The PDK used here is IHP SG13G2 with a modified .lib file: the timing, capacitance and power values were changed, while the .lef, .gds and wire RC files are unchanged. All results below are for the modified .lib, and differ from what the original PDK gives.

===== config.mk =====
export PLATFORM = ihp-sg13g2
export DESIGN_NAME = hp_key_sequencer
export DESIGN_NICKNAME = d
export VERILOG_FILES = /design/src/rtl/hp_key_sequencer.sv
export SDC_FILE = /design/constraint.sdc
export NUM_CORES = 1
export LEC_CHECK = 0
export ABC_CLOCK_PERIOD_IN_PS = 1870
export BUFFER_PORTS_ARGS = -buffer_cell sg13g2_buf_4
export CORE_ASPECT_RATIO = 0.75
export CORE_MARGIN = 18
export CORE_UTILIZATION = 60
export CTS_BUF_LIST = sg13g2_buf_8
export CTS_CLUSTER_SIZE = 6
export DETAILED_ROUTE_END_ITERATION = 8
export HOLD_SLACK_MARGIN = 0.06
export LIB_FILES = /design/modified/sg13g2_stdcell_typ_1p20V_25C.lib
export MAX_ROUTING_LAYER = Metal4
export PLACE_DENSITY = 0.82
export SETUP_SLACK_MARGIN = 0.5
export SLEW_MARGIN = 30
export SYNTH_ARGS = -nofsm -noshare
export SYNTH_HDL_FRONTEND = slang
export SYNTH_SLANG_ARGS = --single-unit

===== constraint.sdc =====
create_clock -name clk_in -period 1.87 [get_ports clk_in]
set_clock_uncertainty 0.05 [all_clocks]
set_input_delay 0.561 -clock clk_in [delete_from_list [all_inputs] [get_ports clk_in]]
set_output_delay 0.561 -clock clk_in [all_outputs]
set_load 0.02 [all_outputs]

===== src/rtl/hp_key_sequencer.sv =====
// hp_key_sequencer: buffers key events in a FIFO and presents them one at a time to the core
// with a minimum hold time and a release gap between keys.
module hp_key_sequencer #(
    parameter int FIFO_DEPTH = 4,
    parameter int KEY_W      = 8,
    parameter int HOLD_CYC   = 2080,
    parameter int GAP_CYC    = 1040
) (
    input  logic                          clk_in,
    input  logic                          reset_n_in,
    input  logic                          key_valid_in,
    input  logic [KEY_W-1:0]              keycode_in,
    output logic                          key_ready_o,
    output logic                          key_pending_o,
    output logic [KEY_W-1:0]              keycode_o,
    input  logic                          key_ack_in,
    output logic                          overflow_o,
    input  logic                          clear_overflow_in,
    output logic [$clog2(FIFO_DEPTH):0]   fifo_level_o
);
    localparam int AW   = $clog2(FIFO_DEPTH);
    localparam int LW   = AW + 1;
    localparam int CMAX = (HOLD_CYC > GAP_CYC) ? HOLD_CYC : GAP_CYC;
    localparam int CW   = $clog2(CMAX + 1);

    typedef enum logic [1:0] {IDLE, PRESENT, GAP} state_t;

    state_t           state;
    logic [KEY_W-1:0] mem [FIFO_DEPTH];
    logic [AW-1:0]    wr_ptr, rd_ptr;
    logic [CW-1:0]    cnt;
    logic             ack_seen, full, push, pop, ack;

    assign full        = fifo_level_o == LW'(FIFO_DEPTH);
    assign key_ready_o = !full;
    assign push        = key_valid_in && !full;
    assign pop         = state == IDLE && fifo_level_o != '0;
    assign ack         = ack_seen || key_ack_in;

    always_ff @(posedge clk_in)
        if (push) mem[wr_ptr] <= keycode_in;

    always_ff @(posedge clk_in or negedge reset_n_in) begin
        if (!reset_n_in) begin
            state         <= IDLE;
            wr_ptr        <= '0;
            rd_ptr        <= '0;
            fifo_level_o  <= '0;
            cnt           <= '0;
            ack_seen      <= 1'b0;
            key_pending_o <= 1'b0;
            keycode_o     <= '0;
            overflow_o    <= 1'b0;
        end else begin
            if (push) wr_ptr <= wr_ptr + 1'b1;
            if (pop) rd_ptr <= rd_ptr + 1'b1;
            fifo_level_o <= (push && !pop) ? fifo_level_o + 1'b1 :
                            (!push && pop) ? fifo_level_o - 1'b1 : fifo_level_o;
            // A dropped event in the same cycle as a clear keeps the flag set
            overflow_o <= (key_valid_in && full) ? 1'b1 :
                          clear_overflow_in ? 1'b0 : overflow_o;
            case (state)
                IDLE: if (pop) begin
                    keycode_o     <= mem[rd_ptr];
                    cnt           <= '0;
                    ack_seen      <= 1'b0;
                    key_pending_o <= 1'b1;
                    state         <= PRESENT;
                end
                PRESENT: if (ack && cnt >= CW'(HOLD_CYC - 1)) begin
                    cnt           <= '0;
                    key_pending_o <= 1'b0;
                    state         <= GAP;
                end else begin
                    cnt      <= (&cnt) ? cnt : cnt + 1'b1;
                    ack_seen <= ack;
                end
                GAP: if (cnt == CW'(GAP_CYC - 1)) state <= IDLE;
                     else cnt <= cnt + 1'b1;
                default: state <= IDLE;
            endcase
        end
    end
endmodule


===== ihp-sg13g2_excerpts/config.mk =====
# Excerpt of ihp-sg13g2/config.mk
# A value set with ?= is a default, which the design's own settings replace.
export DONT_USE_CELLS += \
sg13g2_lgcp_1 \
sg13g2_sighold \
sg13g2_slgcp_1 \
sg13g2_dfrbp_2
export IO_PLACER_V ?= Metal2
export IO_PLACER_H ?= Metal3
export CORE_MARGIN ?= 17.5
export PLACE_DENSITY ?= 0.65
export MIN_ROUTING_LAYER    ?= Metal2
export MAX_ROUTING_LAYER    ?= Metal5

===== ihp-sg13g2_excerpts/tech.lef =====
# Excerpt of ihp-sg13g2/lef/sg13g2_tech.lef
LAYER Metal2
  TYPE ROUTING ;
  DIRECTION VERTICAL ;
  PITCH 0.48 ;
  WIDTH 0.20 ;
END Metal2
LAYER Metal3
  TYPE ROUTING ;
  DIRECTION HORIZONTAL ;
  PITCH 0.42 ;
  WIDTH 0.20 ;
END Metal3
LAYER Metal4
  TYPE ROUTING ;
  DIRECTION VERTICAL ;
  PITCH 0.48 ;
  WIDTH 0.20 ;
END Metal4
LAYER Metal5
  TYPE ROUTING ;
  DIRECTION HORIZONTAL ;
  PITCH 0.42 ;
  WIDTH 0.20 ;
END Metal5
# Excerpt of ihp-sg13g2/lef/sg13g2_stdcell.lef
SITE CoreSite
  CLASS CORE ;
  SIZE 0.48 BY 3.78 ;
END CoreSite

===== ihp-sg13g2_excerpts/setRC.tcl =====
# Excerpt of ihp-sg13g2/setRC.tcl
# Resistance in kohm and capacitance in pF, per um of wire. Final timing uses extracted values instead.
set_layer_rc -layer Metal2 -resistance 2.53519E-03 -capacitance 1.69121E-04
set_layer_rc -layer Metal3 -resistance 1.54329E-03 -capacitance 1.82832E-04
set_layer_rc -layer Metal4 -resistance 6.31424E-04 -capacitance 1.66454E-04
set_layer_rc -layer Metal5 -resistance 6.84051E-04 -capacitance 8.57431E-05
set_wire_rc -signal -resistance 2.07259E-03 -capacitance 1.73072E-04
set_wire_rc -clock -resistance 2.48603E-03 -capacitance 1.44812E-04

===== ihp-sg13g2_excerpts/modified/cells.lib =====
/* modified .lib (not the original values) */
/* An excerpt, not the whole library; the values are the modified ones that the flow read. Cells:
   for some kinds of gate, the type with the most instances after synthesis of run 1. It also covers
   part of the worst setup path after layout of run 1. Some of that path's arcs have their delay
   table, with only the index points near the path's slews and loads. Of an arc's conditions, only
   those that set its delay on the path are kept. The other tables are samples, cut to their first
   index points. Everything else is left out. */
/* /design/modified/sg13g2_stdcell_typ_1p20V_25C.lib (modified) */
library (sg13g2_stdcell_typ_1p20V_25C) {
  delay_model : table_lookup;
  capacitive_load_unit (1,pf);
  leakage_power_unit : "1pW";
  time_unit : "1ns";
  voltage_unit : "1V";
  input_threshold_pct_fall : 50;
  input_threshold_pct_rise : 50;
  nom_voltage : 1.2;
  output_threshold_pct_fall : 50;
  output_threshold_pct_rise : 50;
  slew_lower_threshold_pct_fall : 20;
  slew_lower_threshold_pct_rise : 20;
  slew_upper_threshold_pct_fall : 80;
  slew_upper_threshold_pct_rise : 80;
  power_lut_template (POWER_7x7ds1) {
    variable_1 : input_transition_time;
    variable_2 : total_output_net_capacitance;
  }
  lu_table_template (TIMING_DELAY_7x7ds1) {
    variable_1 : input_net_transition;
    variable_2 : total_output_net_capacitance;
  }
  power_lut_template (passive_POWER_7x1ds1) {
    variable_1 : input_transition_time;
  }
  cell (sg13g2_a21oi_2) {
    area : 14.5152;
    pin (Y) {
      direction : "output";
      function : "!((A1*A2)+B1)";
      timing () {
        related_pin : "B1";
        timing_sense : negative_unate;
        timing_type : combinational;
        when : "(A1 * !A2)";
        cell_fall (TIMING_DELAY_7x7ds1) {
          index_1 ("0.0186, 0.0966, 0.174");
          index_2 ("0.001, 0.0468, 0.078");
          values ( \
            "0.0168341, 0.0620842, 0.091156", \
            "0.0331484, 0.10079, 0.132399", \
            "0.0418269, 0.129681, 0.166847" \
          );
        }
      }
    }
    pin (A1) {
      direction : "input";
      capacitance : 0.00558052;
      rise_capacitance : 0.00552779;
      fall_capacitance : 0.00563324;
    }
    pin (A2) {
      direction : "input";
      capacitance : 0.00583707;
      rise_capacitance : 0.00592451;
      fall_capacitance : 0.00574963;
    }
    pin (B1) {
      direction : "input";
      capacitance : 0.00541451;
      rise_capacitance : 0.00555038;
      fall_capacitance : 0.00527862;
    }
  }
  cell (sg13g2_a22oi_1) {
    area : 10.8486;
    cell_leakage_power : 149.974;
    pin (Y) {
      direction : "output";
      function : "!((A1*A2)+(B1*B2))";
    }
    pin (A1) {
      direction : "input";
      capacitance : 0.00297947;
      rise_capacitance : 0.00295735;
      fall_capacitance : 0.00300158;
    }
    pin (A2) {
      direction : "input";
      capacitance : 0.00297186;
      rise_capacitance : 0.00302118;
      fall_capacitance : 0.00292256;
    }
    pin (B1) {
      direction : "input";
      capacitance : 0.00291636;
      rise_capacitance : 0.00304805;
      fall_capacitance : 0.00278467;
    }
    pin (B2) {
      direction : "input";
      capacitance : 0.00289477;
      rise_capacitance : 0.00295564;
      fall_capacitance : 0.00283392;
    }
  }
  cell (sg13g2_and2_1) {
    area : 9.072;
    cell_leakage_power : 115.592;
    pin (X) {
      direction : "output";
      function : "(A*B)";
      timing () {
        related_pin : "A";
        timing_sense : positive_unate;
        timing_type : combinational;
        cell_rise (TIMING_DELAY_7x7ds1) {
          index_1 ("0.0186, 0.0966");
          index_2 ("0.001, 0.0234, 0.039");
          values ( \
            "0.0570158, 0.116171, 0.153755", \
            "0.084699, 0.144691, 0.18221" \
          );
        }
      }
    }
    pin (A) {
      direction : "input";
      capacitance : 0.0030765;
      rise_capacitance : 0.00307869;
      fall_capacitance : 0.0030743;
    }
    pin (B) {
      direction : "input";
      capacitance : 0.00306871;
      rise_capacitance : 0.00313329;
      fall_capacitance : 0.00300412;
    }
  }
  cell (sg13g2_buf_2) {
    area : 9.072;
    cell_leakage_power : 118.004;
    pin (X) {
      direction : "output";
      function : "A";
      timing () {
        related_pin : "A";
        timing_sense : positive_unate;
        timing_type : combinational;
        cell_rise (TIMING_DELAY_7x7ds1) {
          index_1 ("0.174, 0.3294, 0.6408");
          index_2 ("0.001, 0.0468");
          values ( \
            "0.161294, 0.260888", \
            "0.209325, 0.314712", \
            "0.275284, 0.394216" \
          );
        }
      }
    }
    pin (A) {
      direction : "input";
      capacitance : 0.00264545;
      rise_capacitance : 0.00268963;
      fall_capacitance : 0.00260128;
    }
  }
  cell (sg13g2_dfrbpq_1) {
    area : 48.9888;
    cell_leakage_power : 326.73;
    pin (Q) {
      direction : "output";
      function : "IQ";
    }
    pin (CLK) {
      direction : "input";
      capacitance : 0.00299125;
      rise_capacitance : 0.0032069;
      fall_capacitance : 0.00273967;
      internal_power () {
        rise_power (passive_POWER_7x1ds1) {
          index_1 ("0.0186, 0.0966, 0.174");
          values ( \
            "0.0144713, 0.0139653, 0.0139998" \
          );
        }
      }
    }
    pin (D) {
      direction : "input";
      capacitance : 0.00153319;
      rise_capacitance : 0.00152229;
      fall_capacitance : 0.0015441;
    }
    pin (RESET_B) {
      direction : "input";
      capacitance : 0.00549359;
      rise_capacitance : 0.00550432;
      fall_capacitance : 0.00548465;
    }
    ff (IQ,IQN) {
      clear : "RESET_B'";
      clocked_on : "CLK";
      next_state : "D";
    }
  }
  cell (sg13g2_dfrbpq_2) {
    area : 50.8032;
    pin (Q) {
      direction : "output";
      function : "IQ";
      timing () {
        related_pin : "CLK";
        timing_sense : non_unate;
        timing_type : rising_edge;
        cell_rise (TIMING_DELAY_7x7ds1) {
          index_1 ("0.0186, 0.0966, 0.174");
          index_2 ("0.001, 0.0468");
          values ( \
            "0.19595, 0.279917", \
            "0.239883, 0.323838", \
            "0.269937, 0.353874" \
          );
        }
      }
    }
    pin (CLK) {
      direction : "input";
      capacitance : 0.00300138;
      rise_capacitance : 0.0032174;
      fall_capacitance : 0.00274937;
    }
    pin (D) {
      direction : "input";
      capacitance : 0.00153714;
      rise_capacitance : 0.0015264;
      fall_capacitance : 0.0015479;
    }
    pin (RESET_B) {
      direction : "input";
      capacitance : 0.00554118;
      rise_capacitance : 0.00555237;
      fall_capacitance : 0.00553186;
    }
    ff (IQ,IQN) {
      clear : "RESET_B'";
      clocked_on : "CLK";
      next_state : "D";
    }
  }
  cell (sg13g2_inv_1) {
    area : 5.4432;
    cell_leakage_power : 36.5419;
    pin (Y) {
      direction : "output";
      function : "!(A)";
      timing () {
        related_pin : "A";
        timing_sense : negative_unate;
        timing_type : combinational;
        cell_rise (TIMING_DELAY_7x7ds1) {
          index_1 ("0.0186, 0.0966, 0.174");
          index_2 ("0.001, 0.0234");
          values ( \
            "0.0222099, 0.0916887", \
            "0.0430201, 0.137569", \
            "0.053416, 0.173912" \
          );
        }
      }
    }
    pin (A) {
      direction : "input";
      capacitance : 0.00358431;
      rise_capacitance : 0.003649;
      fall_capacitance : 0.00351964;
    }
  }
  cell (sg13g2_mux2_1) {
    area : 18.144;
    cell_leakage_power : 263.583;
    pin (X) {
      direction : "output";
      function : "(!S*A0)+(S*A1)";
      timing () {
        related_pin : "A0";
        timing_sense : positive_unate;
        timing_type : combinational;
        cell_rise (TIMING_DELAY_7x7ds1) {
          index_1 ("0.0186, 0.0966");
          index_2 ("0.001, 0.0234");
          values ( \
            "0.108867, 0.206182", \
            "0.157805, 0.255578" \
          );
        }
      }
      internal_power () {
        related_pin : "S";
        rise_power (POWER_7x7ds1) {
          index_1 ("0.0186, 0.0966, 0.174");
          index_2 ("0.001, 0.0234");
          values ( \
            "0.0130705, 0.0136186", \
            "0.012939, 0.0134593", \
            "0.0128941, 0.0133124" \
          );
        }
      }
    }
    pin (A0) {
      direction : "input";
      capacitance : 0.00397619;
      rise_capacitance : 0.0040369;
      fall_capacitance : 0.00391545;
    }
    pin (A1) {
      direction : "input";
      capacitance : 0.00412499;
      rise_capacitance : 0.00418547;
      fall_capacitance : 0.00406452;
    }
    pin (S) {
      direction : "input";
      capacitance : 0.00722194;
      rise_capacitance : 0.00728812;
      fall_capacitance : 0.00715576;
    }
  }
  cell (sg13g2_nand2_1) {
    area : 7.2576;
    cell_leakage_power : 99.1196;
    pin (Y) {
      direction : "output";
      function : "!(A*B)";
    }
    pin (A) {
      direction : "input";
      capacitance : 0.00357855;
      rise_capacitance : 0.00363027;
      fall_capacitance : 0.00352683;
    }
    pin (B) {
      direction : "input";
      capacitance : 0.00369287;
      rise_capacitance : 0.00383908;
      fall_capacitance : 0.00354665;
    }
  }
  cell (sg13g2_nand4_1) {
    area : 10.8864;
    pin (Y) {
      direction : "output";
      function : "!(A*B*C*D)";
      timing () {
        related_pin : "A";
        timing_sense : negative_unate;
        timing_type : combinational;
        cell_fall (TIMING_DELAY_7x7ds1) {
          index_1 ("0.0966, 0.174");
          index_2 ("0.001, 0.0234, 0.039");
          values ( \
            "0.119929, 0.388081, 0.56515", \
            "0.146452, 0.435953, 0.614136" \
          );
        }
      }
    }
    pin (A) {
      direction : "input";
      capacitance : 0.00356008;
      rise_capacitance : 0.00359906;
      fall_capacitance : 0.00352108;
    }
    pin (B) {
      direction : "input";
      capacitance : 0.00373282;
      rise_capacitance : 0.00385266;
      fall_capacitance : 0.00361298;
    }
    pin (C) {
      direction : "input";
      capacitance : 0.00375605;
      rise_capacitance : 0.00389164;
      fall_capacitance : 0.00362045;
    }
    pin (D) {
      direction : "input";
      capacitance : 0.00371918;
      rise_capacitance : 0.00387037;
      fall_capacitance : 0.003568;
    }
  }
  cell (sg13g2_nor2_1) {
    area : 7.2576;
    cell_leakage_power : 77.1189;
    pin (Y) {
      direction : "output";
      function : "!(A+B)";
    }
    pin (A) {
      direction : "input";
      capacitance : 0.00380085;
      rise_capacitance : 0.00376523;
      fall_capacitance : 0.00383647;
    }
    pin (B) {
      direction : "input";
      capacitance : 0.00364882;
      rise_capacitance : 0.00374096;
      fall_capacitance : 0.00355668;
    }
  }
  cell (sg13g2_nor2_2) {
    area : 10.8864;
    pin (Y) {
      direction : "output";
      function : "!(A+B)";
      timing () {
        related_pin : "B";
        timing_sense : negative_unate;
        timing_type : combinational;
        cell_rise (TIMING_DELAY_7x7ds1) {
          index_1 ("0.0966, 0.174, 0.3294");
          index_2 ("0.001, 0.0234, 0.039");
          values ( \
            "0.0577751, 0.149231, 0.201516", \
            "0.0696035, 0.181007, 0.237916", \
            "0.0860075, 0.229597, 0.298689" \
          );
        }
      }
    }
    pin (A) {
      direction : "input";
      capacitance : 0.00725415;
      rise_capacitance : 0.007197;
      fall_capacitance : 0.0073113;
    }
    pin (B) {
      direction : "input";
      capacitance : 0.0070054;
      rise_capacitance : 0.0071889;
      fall_capacitance : 0.00682189;
    }
  }
  cell (sg13g2_o21ai_1) {
    area : 9.072;
    cell_leakage_power : 75.984;
    pin (Y) {
      direction : "output";
      function : "!((A1+A2)*B1)";
      timing () {
        related_pin : "A2";
        timing_sense : negative_unate;
        timing_type : combinational;
        cell_rise (TIMING_DELAY_7x7ds1) {
          index_1 ("0.0966, 0.174, 0.3294");
          index_2 ("0.001, 0.0234");
          values ( \
            "0.0799866, 0.229313", \
            "0.0987732, 0.260983", \
            "0.125877, 0.319858" \
          );
        }
      }
      internal_power () {
        related_pin : "B1";
        rise_power (POWER_7x7ds1) {
          index_1 ("0.0186, 0.0966");
          index_2 ("0.001, 0.0234, 0.039");
          values ( \
            "0.00220946, 0.00287948, 0.00286953", \
            "0.00200937, 0.00257155, 0.00262239" \
          );
        }
      }
    }
    pin (A1) {
      direction : "input";
      capacitance : 0.00485503;
      rise_capacitance : 0.00498842;
      fall_capacitance : 0.00472164;
    }
    pin (A2) {
      direction : "input";
      capacitance : 0.00481046;
      rise_capacitance : 0.00507966;
      fall_capacitance : 0.00454127;
    }
    pin (B1) {
      direction : "input";
      capacitance : 0.00462187;
      rise_capacitance : 0.00475145;
      fall_capacitance : 0.00449228;
    }
  }
  cell (sg13g2_or2_1) {
    area : 9.072;
    cell_leakage_power : 109.15;
    pin (X) {
      direction : "output";
      function : "(A+B)";
      timing () {
        related_pin : "A";
        timing_sense : positive_unate;
        timing_type : combinational;
        cell_rise (TIMING_DELAY_7x7ds1) {
          index_1 ("0.0186, 0.0966");
          index_2 ("0.001, 0.0234, 0.039");
          values ( \
            "0.0417114, 0.0905323, 0.122673", \
            "0.0692125, 0.118421, 0.1506" \
          );
        }
      }
    }
    pin (A) {
      direction : "input";
      capacitance : 0.00278969;
      rise_capacitance : 0.00277901;
      fall_capacitance : 0.00280035;
    }
    pin (B) {
      direction : "input";
      capacitance : 0.00259575;
      rise_capacitance : 0.00265432;
      fall_capacitance : 0.00253716;
    }
  }
  cell (sg13g2_tiehi) {
    area : 7.2576;
    cell_leakage_power : 35.4203;
    pin (L_HI) {
      direction : "output";
      function : "1";
    }
  }
  cell (sg13g2_xnor2_1) {
    area : 14.5152;
    cell_leakage_power : 148.023;
    pin (Y) {
      direction : "output";
      function : "!(A^B)";
      timing () {
        related_pin : "A";
        timing_sense : non_unate;
        timing_type : combinational;
        cell_rise (TIMING_DELAY_7x7ds1) {
          index_1 ("0.0186, 0.0966, 0.174");
          index_2 ("0.001, 0.0234");
          values ( \
            "0.0739787, 0.253524", \
            "0.111435, 0.297273", \
            "0.134704, 0.335059" \
          );
        }
      }
    }
    pin (A) {
      direction : "input";
      capacitance : 0.00725211;
      rise_capacitance : 0.00729492;
      fall_capacitance : 0.00720929;
    }
    pin (B) {
      direction : "input";
      capacitance : 0.00656392;
      rise_capacitance : 0.0065914;
      fall_capacitance : 0.00653644;
    }
  }
}

(results with the modified .lib)
## The excerpt's cells in the synthesized netlist of run 1

Instances and area:

| cell | number | total area (µm²) |
|---|---|---|
| dfrbpq_1 | 64 | 3,135.3 |
| mux2_1 | 41 | 743.9 |
| o21ai_1 | 15 | 136.1 |
| inv_1 | 13 | 70.8 |
| nand2_1 | 10 | 72.6 |
| a22oi_1 | 9 | 97.6 |
| xnor2_1 | 7 | 101.6 |
| and2_1 | 7 | 63.5 |
| buf_2 | 7 | 63.5 |
| nor2_1 | 7 | 50.8 |
| or2_1 | 5 | 45.4 |
| nand4_1 | 3 | 32.7 |
| nor2_2 | 1 | 10.9 |
| tiehi | 1 | 7.3 |
| other types (16) | 58 | 821.9 |
| total | 248 | 5,453.7 |

## Cell delays on the worst setup path of the routed design of run 1

Loads are pin plus wire capacitance. Wire resistance can move a delay away from a plain table lookup.

- Kind: reg2reg
- Clock arrival at the launching flip-flop: 0.3275 ns

Arcs:

| cell | pins | transitions | wire delay to the input (ns) | input transition (ns) | output load (pF) | cell delay (ns) | arrival at the output (ns) |
|---|---|---|---|---|---|---|---|
| dfrbpq_2 | CLK -> Q | rise -> rise | 0.0000 | 0.0446 | 0.0402 | 0.2821 | 0.6096 |
| nand4_1 | B -> Y | rise -> fall | 0.0008 | 0.1072 | 0.0155 | 0.3167 | 0.9271 |
| nor2_2 | B -> Y | fall -> rise | 0.0003 | 0.2951 | 0.0153 | 0.1692 | 1.0966 |
| nand4_1 | A -> Y | rise -> fall | 0.0004 | 0.1408 | 0.0053 | 0.1884 | 1.2854 |
| o21ai_1 | A2 -> Y | fall -> rise | 0.0000 | 0.1614 | 0.0202 | 0.2326 | 1.5181 |
| buf_2 | A -> X | rise -> rise | 0.0003 | 0.2156 | 0.0270 | 0.2314 | 1.7498 |
| a21oi_2 | B1 -> Y | rise -> fall | 0.0003 | 0.0949 | 0.0100 | 0.0459 | 1.7960 |
| o21ai_1 | A1 -> Y | fall -> rise | 0.0002 | 0.0463 | 0.0078 | 0.1138 | 1.9100 |

- Data arrival time: 1.9101 ns
- Data required time: 1.9860 ns
- Path slack: 0.0758 ns

(results with the modified .lib)
==> results.json, run 1 <==
{
  "worst-path-buf-inv": 1,
  "cts_root_buffer": "buf_8",
  "clock_latency_ns": 0.33,
  "vias": 2309,
  "pin_count": 27,
  "ys_ff_latch": 64,
  "end_kind": "flop",
  "place_ws_ns": 0.0314,
  "fin_tns_setup_ns": 0,
  "netlist.area_leader.share_pct": 57.5,
  "tritoncts": "done",
  "crit_slowest_cell": "nand4_1",
  "track_usage_pct": 10.8,
  "holdBufCountCts": 0,
  "fp-row-count": 21,
  "placement.cell_area_um2": 6210,
  "metal3_length_um": 4210,
  "ys_warn_count": 1,
  "fmax_mhz": 557,
  "rsz0062_at_grt": "true",
  "cts_made_buffers": 17,
  "final_common_cell": "dfrbpq_1",
  "stdcell_area_um2": 7280,
  "dp_hpwl_um": 6340,
  "violations": "max-fanout violations",
  "grt_pass1_vias": 2255,
  "slew_viol_final": 0,
  "relSlewSlack_pct": 84.9,
  "drtIter0Drc": 82,
  "grt_max_degree": 17,
  "fin_crit_ns": 1.79,
  "die_w_um": 146,
  "wl_metal4_um": 498,
  "tap_cells": 0,
  "cts.sinks": 64,
  "gp_congestion": 0.584,
  "mostFrequentLayoutCells": "dfrbpq_1, mux2_1, buf_8",
  "tightest_slew_ns": 0.378,
  "synth_area_um2": 5450,
  "first_pass_iters": 4,
  "path_class": "reg2reg",
  "hold_class": "reg2reg",
  "worstPathMaxFanout": 7,
  "status": "finished, violations left",
  "grt_pass1_wl_um": 14500,
  "drtAntennaViolNets": 0,
  "core_um2": 8690,
  "synthCells": 248,
  "io_buffers": 26,
  "clk_pin_slew_ns": 0.04,
  "wl_um": 9870,
  "die-area_um2": 17300,
  "fin_nets": 381,
  "path_delay_family": "simple AND/OR/NAND/NOR gates",
  "regToRegSetupSlack_ns": 0.08,
  "crit_arrival_ns": 1.91,
  "diodes": 0,
  "synth.distinct_cells": 30,
  "ys_seq_area_share_pct": 57.5,
  "drc": 0,
  "htreeDepth": 4,
  "setup-violations-final": 0,
  "dpl.cell_count": 314,
  "wl_metal2_um": 5170,
  "power.leakage_nw": 113,
  "antenna_found_initial": 0,
  "fp.dieH_um": 119,
  "vias_per_cell": 6.08,
  "hold_viol": 0,
  "powerDensity_nw_per_um2": 1080,
  "fin_cells": 380,
  "irDropWorstVdd_uv": 8830,
  "drv_fanout": 1,
  "hold_ws_ns": 0.288,
  "gr-total-overflow": 0,
  "avgSynthCellArea_um2": 22.0,
  "slowest_delay_ns": 0.32,
  "area_delta_synth_final_pct": 33.5,
  "avgRoutedWirePerCell_um": 26.0,
  "synth_area_leaders": "dfrbpq_1, mux2_1, mux4_1, o21ai_1, xnor2_1",
  "worstSetupStartpointType": "flop",
  "clk_path_buf_depth": 2,
  "timing.final.crit_share_pct": 95.9,
  "drive_gt1_share_pct": 27.9,
  "cp_cell_sequence": "nand4_1, nor2_2, nand4_1, o21ai_1, buf_2, a21oi_2, o21ai_1",
  "max-cap-violations": 0,
  "fin_ws_ns": 0.0758,
  "initial_core_util_pct": 62.8,
  "yosys.area.top_type": "dfrbpq_1",
  "crit_required_ns": 1.99
}
registers in the layout, summed over array words and instances, names as in the netlist:
name	flops
ack_seen	1
keycode_o	8
overflow_o	1
cnt	12
mem	32
fifo_level_o	3
key_pending_o	1
wr_ptr	2
rd_ptr	2
state	2
path summary, 6_finish.rpt:
path | from | to | cells past startpoint
setup / recovery | cnt[4] | cnt[1] | 7
hold / removal | key_pending_o | key_pending_o | 1
setup reg to reg | cnt[4] | cnt[1] | 7
hold reg to reg | key_pending_o | key_pending_o | 1
max in group asynchronous | reset_n_in | keycode_o[0] | 2
min in group asynchronous | reset_n_in | key_pending_o | 1
cell families (layout without fill, tap and decap cells):
group | after synthesis | after routing | synth area share, %
buf+inv | 24 | 125 | 3.43
other cells | 1 | 32 | 0.133
flops | 64 | 64 | 57.5
mux | 49 | 49 | 19.2
simple gates | 64 | 64 | 10.6
xor+xnor | 9 | 9 | 2.40
compound gates | 37 | 37 | 6.71
synthesized netlist by cell type, drive strengths merged:
cell type and count:
or2 5, nor4 2, mux2 41, a21oi 9, and4 1, xnor2 7
inv 13, a22oi 9, nand3 9, tiehi 1, nand2b 6, buf 11
nor3 6, nor2 8, mux4 8, xor2 2, nand4 3, or3 1
nand2 10, and2 7, a21o 4, o21ai 15, nor2b 5, dfrbpq 64
and3 1
power breakdown:
part	switching (mW)	internal, mW
Sequential	0.369	3.53
Combinational	0.758	1.73
Clock	0.420	1.04
final cells by class:
type | count | area [um2]
flip-flops and latches | 64 | 3170
multi-input cells | 159 | 2230
fillers | 262 | 1400
repair buffers | 81 | 1100
clock buffers | 17 | 401
tie cells | 32 | 232
inverters | 13 | 85.3
clock inverters | 14 | 76.2
repair_timing:
action                                 CTS  global route
resized for setup                       36            25
setup endpoints to repair               61            69
setup buffers                           21            14
endpoints found under the hold margin    0             0
pin swaps                               17            15
cloned                                   0             0
per-layer routing:
| layer | vias to the layer above | part of all wire [%] | GRT usage (%) |
|---|---|---|---|
| Metal1 | 1166 | - | - |
| Metal2 | 1062 | 52 | 20.0 |
| Metal3 | 81 | 43 | 12.0 |
| Metal4 | 0 | 5.0 | 0 |
| Metal5 | - | 0 | - |
metrics by stage:
step                total power [mW]  util (%)
floorplan                       5.28         -
detailed placement              5.77      71.4
global route                    8.10      83.8
finish                          7.85      83.8
global placement                5.70      71.4
CTS                             7.60      81.3
Note: power is estimated with default switching activity, not from simulation.
==> inputs of run 2 (changes only) <==
--- a/config.mk
+++ b/config.mk
@@ -5,6 +5,7 @@
 export SDC_FILE = /design/constraint.sdc
 export NUM_CORES = 1
 export LEC_CHECK = 0
+export ABC_AREA = 1
 export ABC_CLOCK_PERIOD_IN_PS = 1870
 export BUFFER_PORTS_ARGS = -buffer_cell sg13g2_buf_4
 export CORE_ASPECT_RATIO = 0.75
@@ -18,7 +19,7 @@
 export MAX_ROUTING_LAYER = Metal4
 export PLACE_DENSITY = 0.82
 export SETUP_SLACK_MARGIN = 0.5
-export SLEW_MARGIN = 30
+export SLEW_MARGIN = 20
 export SYNTH_ARGS = -nofsm -noshare
 export SYNTH_HDL_FRONTEND = slang
 export SYNTH_SLANG_ARGS = --single-unit
(results with the modified .lib)
==> results.json, run 2 <==
{
  "tap_cells": 0,
  "end_kind": "flop",
  "clk_pin_slew_ns": 0.05,
  "worstPathMaxFanout": 8,
  "synth_area_leaders": "dfrbpq_1, a21oi_1, nor2_1, inv_1, mux2_1",
  "die-area_um2": 17800,
  "synth_compound_area_share_pct": 13.6,
  "timing.final.crit_share_pct": 85.4,
  "drive_gt1_share_pct": 32.9,
  "slew_viol_final": 0,
  "vias": 3235,
  "first_pass_iters": 4,
  "hold_class": "reg2reg",
  "ys_ff_latch": 64,
  "avgRoutedWirePerCell_um": 29.1,
  "routed.top_layer": "Metal4",
  "clock_latency_ns": 0.33,
  "worstSetupStartpointType": "flop",
  "fin_crit_ns": 1.60,
  "gr-total-overflow": 0,
  "grt_pass1_wl_um": 17600,
  "irDropWorstVdd_uv": 10700,
  "diodes": 0,
  "initial_core_util_pct": 63.8,
  "io_buffers": 26,
  "ys.flop_type": "dfrbpq_1",
  "antenna_found_initial": 0,
  "multi_input_area_um2": 2370,
  "pin_count": 27,
  "synth_area_um2": 5640,
  "tightest_slew_ns": 0.352,
  "holdBufCountCts": 0,
  "wl_metal2_um": 7300,
  "track_usage_pct": 12.5,
  "avgSynthCellArea_um2": 16.1,
  "drc": 0,
  "status": "finished, violations left",
  "yosys.area.top_type": "dfrbpq_1",
  "power.leakage_nw": 102,
  "synth_comb_area_leader": "simple AND/OR/NAND/NOR gates",
  "fmax_mhz": 626,
  "relSlewSlack_pct": 85.9,
  "setup-violations-final": 0,
  "hold_ws_ns": 0.297,
  "fp-row-count": 21,
  "area_delta_synth_final_pct": 39.2,
  "synth_xor_area_share_pct": 1.29,
  "cts_root_buffer": "buf_8",
  "core_um2": 8840,
  "cts_made_buffers": 17,
  "crit_required_ns": 2.01,
  "hold_viol": 0,
  "synth_simple_gate_area_share_pct": 19.2,
  "dp_hpwl_um": 6870,
  "die_w_um": 148,
  "regMostFlops": "mem",
  "fin_nets": 502,
  "wl_um": 14600,
  "path_class": "reg2reg",
  "grt_pass1_vias": 2862,
  "fin_util_pct": 88.8,
  "ff_latch_area_um2": 3160,
  "drtIter0Drc": 321,
  "netlist.area_leader.share_pct": 55.6,
  "fp.dieH_um": 120,
  "violations": "max-fanout violations",
  "fin_total_pwr_mw": 7.89,
  "htreeDepth": 4,
  "drv_fanout": 1,
  "drtAntennaViolNets": 0,
  "metal3_length_um": 5590,
  "vias_per_cell": 6.46,
  "gp_congestion": 0.596,
  "cts.sinks": 64,
  "tritoncts": "done",
  "max-cap-violations": 0,
  "grt_max_degree": 17,
  "ys_seq_area_share_pct": 55.6,
  "synth.distinct_cells": 27,
  "top_regs": "mem x32, cnt x12, keycode_o x8",
  "synth.area.mux_share_pct": 2.89,
  "crit_arrival_ns": 1.74,
  "nFillCells": 242,
  "final_common_cell": "nor2_1",
  "wl_metal4_um": 1670,
  "largest_reg_flops": 32,
  "fin_tns_setup_ns": 0,
  "mostFrequentLayoutCells": "nor2_1, dfrbpq_1, buf_1",
  "synth_common_cells": "a21oi_1, nor2_1, dfrbpq_1",
  "clk_path_buf_depth": 2,
  "rsz0062_at_grt": "true",
  "yosysMostFrequentCell": "a21oi_1",
  "ys_warn_count": 1,
  "powerDensity_nw_per_um2": 1010,
  "synthCells": 350
}
==> run 2: final cells by class <==
cell class                 count  area share, %
sequential                    64           40.2
multi-input combinational    223           30.2
timing repair buffer         102           16.5
clock buffer                  17           5.11
inverter                      49           4.02
tie                           32           2.96
clock inverter                14          0.971
==> run 2: kinds of logic (layout without fill, tap and decap cells) <==
family / Yosys count / after routing
simple gates: 126 / 126
compound gates: 83 / 83
flops: 64 / 64
other cells: 1 / 32
buf+inv: 62 / 182
xor+xnor: 5 / 5
mux: 9 / 9
==> run 2: power breakdown <==
| group | internal, mW | total (mW) | switching, mW |
|---|---|---|---|
| clock | 1.04 | 1.50 | 0.451 |
| sequential | 3.50 | 3.84 | 0.341 |
| combinational | 1.44 | 2.56 | 1.12 |
==> run 2: worst paths after layout <==
path | endpoint | slack (ns) | from | cells after the start
worst max-delay path | cnt[10] | 0.27 | cnt[1] | 10
worst min-delay path | mem[0][7] | 0.30 | mem[0][7] | 2
worst max register to register | cnt[10] | 0.27 | cnt[1] | 10
worst min register to register | mem[0][7] | 0.30 | mem[0][7] | 2
max in group asynchronous | fifo_level_o[2] | 0.93 | reset_n_in | 2
min in group asynchronous | cnt[6] | 0.72 | reset_n_in | 2
==> run 2: layer usage <==
layer | vias up | track usage, %
Metal1 | 1450 | -
Metal2 | 1527 | 23.5
Metal3 | 258 | 13.0
Metal4 | 0 | 0.770
Metal5 | - | -
==> run 2: worst max-delay path, stage by stage (launching register included) <==
cell	delay, ns
dfrbpq_2	0.23
nand2_2	0.11
or4_1	0.19
buf_2	0.15
a21oi_2	0.09
nor2_2	0.09
nor2b_2	0.16
buf_8	0.20
a21oi_2	0.04
o21ai_1	0.07
a21oi_1	0.07
==> run 2: per-stage QoR <==
step / worst slack (ns) / std cells / instance area, um2
6_report: 0.273 / 501 / 7850
5_1_grt: 0.203 / 501 / 7850
4_1_cts: 0.344 / 488 / 7490
3_5_place_dp: 0.109 / 421 / 6480
3_3_place_gp: 0.166 / 421 / 6480
2_1_floorplan: 0.393 / 381 / 6090
==> run 2: timing repair <==
item                       CTS  global route
resized for setup           50            49
pin swaps                   16            32
setup endpoints to repair   52            62
setup buffers               36            13
==> inputs of run 3 (changes only) <==
--- a/config.mk
+++ b/config.mk
@@ -14,7 +14,7 @@
 export CTS_BUF_LIST = sg13g2_buf_8
 export CTS_CLUSTER_SIZE = 6
 export DETAILED_ROUTE_END_ITERATION = 8
-export HOLD_SLACK_MARGIN = 0.06
+export HOLD_SLACK_MARGIN = 0.15
 export LIB_FILES = /design/modified/sg13g2_stdcell_typ_1p20V_25C.lib
 export MAX_ROUTING_LAYER = Metal4
 export PLACE_DENSITY = 0.82
==> constraint.sdc (replaced) <==
create_clock -name clk_in -period 1.87 [get_ports clk_in]
set_clock_uncertainty 0.05 [all_clocks]
set_input_delay 0.187 -clock clk_in [delete_from_list [all_inputs] [get_ports clk_in]]
set_output_delay 0.187 -clock clk_in [all_outputs]
set_load 0.02 [all_outputs]
(results with the modified .lib)
==> results.json, run 3 (synthesized netlist as in run 2, its figures left out) <==
{
  "gp_congestion": 0.558,
  "fin_util_pct": 85.5,
  "grt_pass1_vias": 2867,
  "regMostFlops": "mem",
  "die-area_um2": 17800,
  "final_common_cell": "nor2_1",
  "core_um2": 8840,
  "fin_ws_ns": 0.317,
  "drive_gt1_share_pct": 24.2,
  "first_pass_iters": 4,
  "gr-total-overflow": 0,
  "clk_pin_slew_ns": 0.04,
  "diodes": 0,
  "setup-violations-final": 0,
  "status": "finished, violations left",
  "hold_viol": 0,
  "fp-row-count": 21,
  "crit_required_ns": 2.01,
  "rsz0062_at_grt": "true",
  "relSlewSlack_pct": 84.6,
  "largest_reg_flops": 32,
  "clock_latency_ns": 0.33,
  "place_ws_ns": 0.178,
  "cts_made_buffers": 17,
  "track_usage_pct": 12.5,
  "path_class": "reg2reg",
  "cts_root_buffer": "buf_8",
  "vias": 2963,
  "metal4_usage_pct": 0.186,
  "drtIter0Drc": 186,
  "regToRegSetupSlack_ns": 0.32,
  "slew_viol_final": 0,
  "antenna_found_initial": 0,
  "fp.dieH_um": 120,
  "metal3_length_um": 5040,
  "fin_nets": 499,
  "cp-endpoint": "cnt[5]",
  "drc": 0,
  "gr-usage-metal2_pct": 23.1,
  "htreeDepth": 4,
  "vias_per_cell": 5.94,
  "mostFrequentLayoutCells": "nor2_1, a21oi_1, dfrbpq_1",
  "wl_um": 12100,
  "rr_endpoint": "cnt[5]",
  "worstReg2RegStart": "cnt[5]",
  "tritoncts": "done",
  "io_buffers": 26,
  "cts.sinks": 64,
  "fin_tns_setup_ns": 0,
  "tap_cells": 0,
  "crit_arrival_ns": 1.69,
  "wl_metal4_um": 842,
  "grt_use_metal3_pct": 13.8,
  "die_w_um": 148,
  "busiest_layer": "Metal2",
  "drv_fanout": 1,
  "grt_max_degree": 17,
  "top_regs": "mem x32, cnt x12, keycode_o x8",
  "hold_class": "reg2reg",
  "startpoint": "cnt[5]",
  "fin_total_pwr_mw": 7.35,
  "irDropWorstVdd_uv": 26900,
  "worstPathMaxFanout": 7,
  "area_delta_synth_final_pct": 34.0,
  "worstSetupStartpointType": "flop",
  "avgRoutedWirePerCell_um": 24.2,
  "end_kind": "flop",
  "dp_hpwl_um": 6800,
  "reg2regPathDepth": 10,
  "wl_metal2_um": 6190,
  "drtAntennaViolNets": 0,
  "violations": "max-fanout violations",
  "max-cap-violations": 0,
  "grt_pass1_wl_um": 17900,
  "pin_count": 27,
  "fmax_mhz": 644,
  "clk_path_buf_depth": 2,
  "powerDensity_nw_per_um2": 973,
  "initial_core_util_pct": 63.8,
  "timing.final.crit_share_pct": 83.0,
  "tightest_slew_ns": 0.386,
  "fin_crit_ns": 1.55,
  "power.leakage_nw": 106
}
==> run 3: cell count changes in the layout (fill, tap and decap cells not counted), sizes merged <==
| cell | change |
|---|---|
| buf | -16 |
| dlygate4sd2 | +1 |
| dlygate4sd3 | +12 |
| inv | +1 |
==> run 3: metrics by stage <==
step / cell area, um2 / instances / hold WS [ns]
2_1_floorplan: 5880 / 381 / 0.234
3_3_place_gp: 6290 / 418 / 0.243
3_5_place_dp: 6290 / 418 / 0.248
4_1_cts: 7340 / 488 / 0.260
5_1_grt: 7560 / 499 / 0.291
6_report: 7560 / 499 / 0.279
==> run 3: where the power goes <==
group	total, mW	switching, mW	internal, mW
Combinational	2.08	0.948	1.14
Sequential	3.78	0.293	3.49
Clock	1.49	0.442	1.05
Total	7.35	1.68	5.67
==> run 3: critical path: stages, from the launching register on <==
cell and delay, ns:
dfrbpq_2 0.24, inv_2 0.07, nand3_1 0.14, or2_1 0.12
nor2_2 0.09, a21oi_2 0.08, nor2_2 0.12, nor2b_2 0.10
buf_8 0.15, nor3_1 0.16, or2_1 0.10
==> run 3: layer usage <==
layer   share of wire [%]  up-vias
Metal2                 51     1374
Metal1                  -     1449
Metal3                 42      140
Metal4                7.0        0
Metal5                  0        -
==> run 3: worst min-delay path by stage <==
stage	endpoint	cells after the start	slack, ns	startpoint
after floorplan	cnt[4]	2	0.23	cnt[4]
after global placement	cnt[4]	2	0.24	cnt[4]
after detailed placement	cnt[4]	2	0.25	cnt[4]
after CTS	cnt[4]	2	0.26	cnt[4]
after global routing	cnt[4]	2	0.29	cnt[4]
final	cnt[4]	2	0.28	cnt[4]
==> run 3: what timing repair did <==
| action | 4_1_cts | 5_1_grt |
|---|---|---|
| endpoints found under the hold margin | 38 | 0 |
| setup buffers | 25 | 11 |
| resized for setup | 38 | 31 |
| pin swaps | 11 | 20 |
| setup endpoints to repair | 47 | 38 |
| hold buffers | 13 | 0 |
==> run 3: area by class of cell <==
type / count / area, um2
multi-input cells: 223 / 2220
clock buffers: 17 / 401
tie cells: 32 / 232
repair buffers: 99 / 1180
inverters: 49 / 296
clock inverters: 15 / 81.6
fillers: 272 / 1280
flip-flops and latches: 64 / 3150
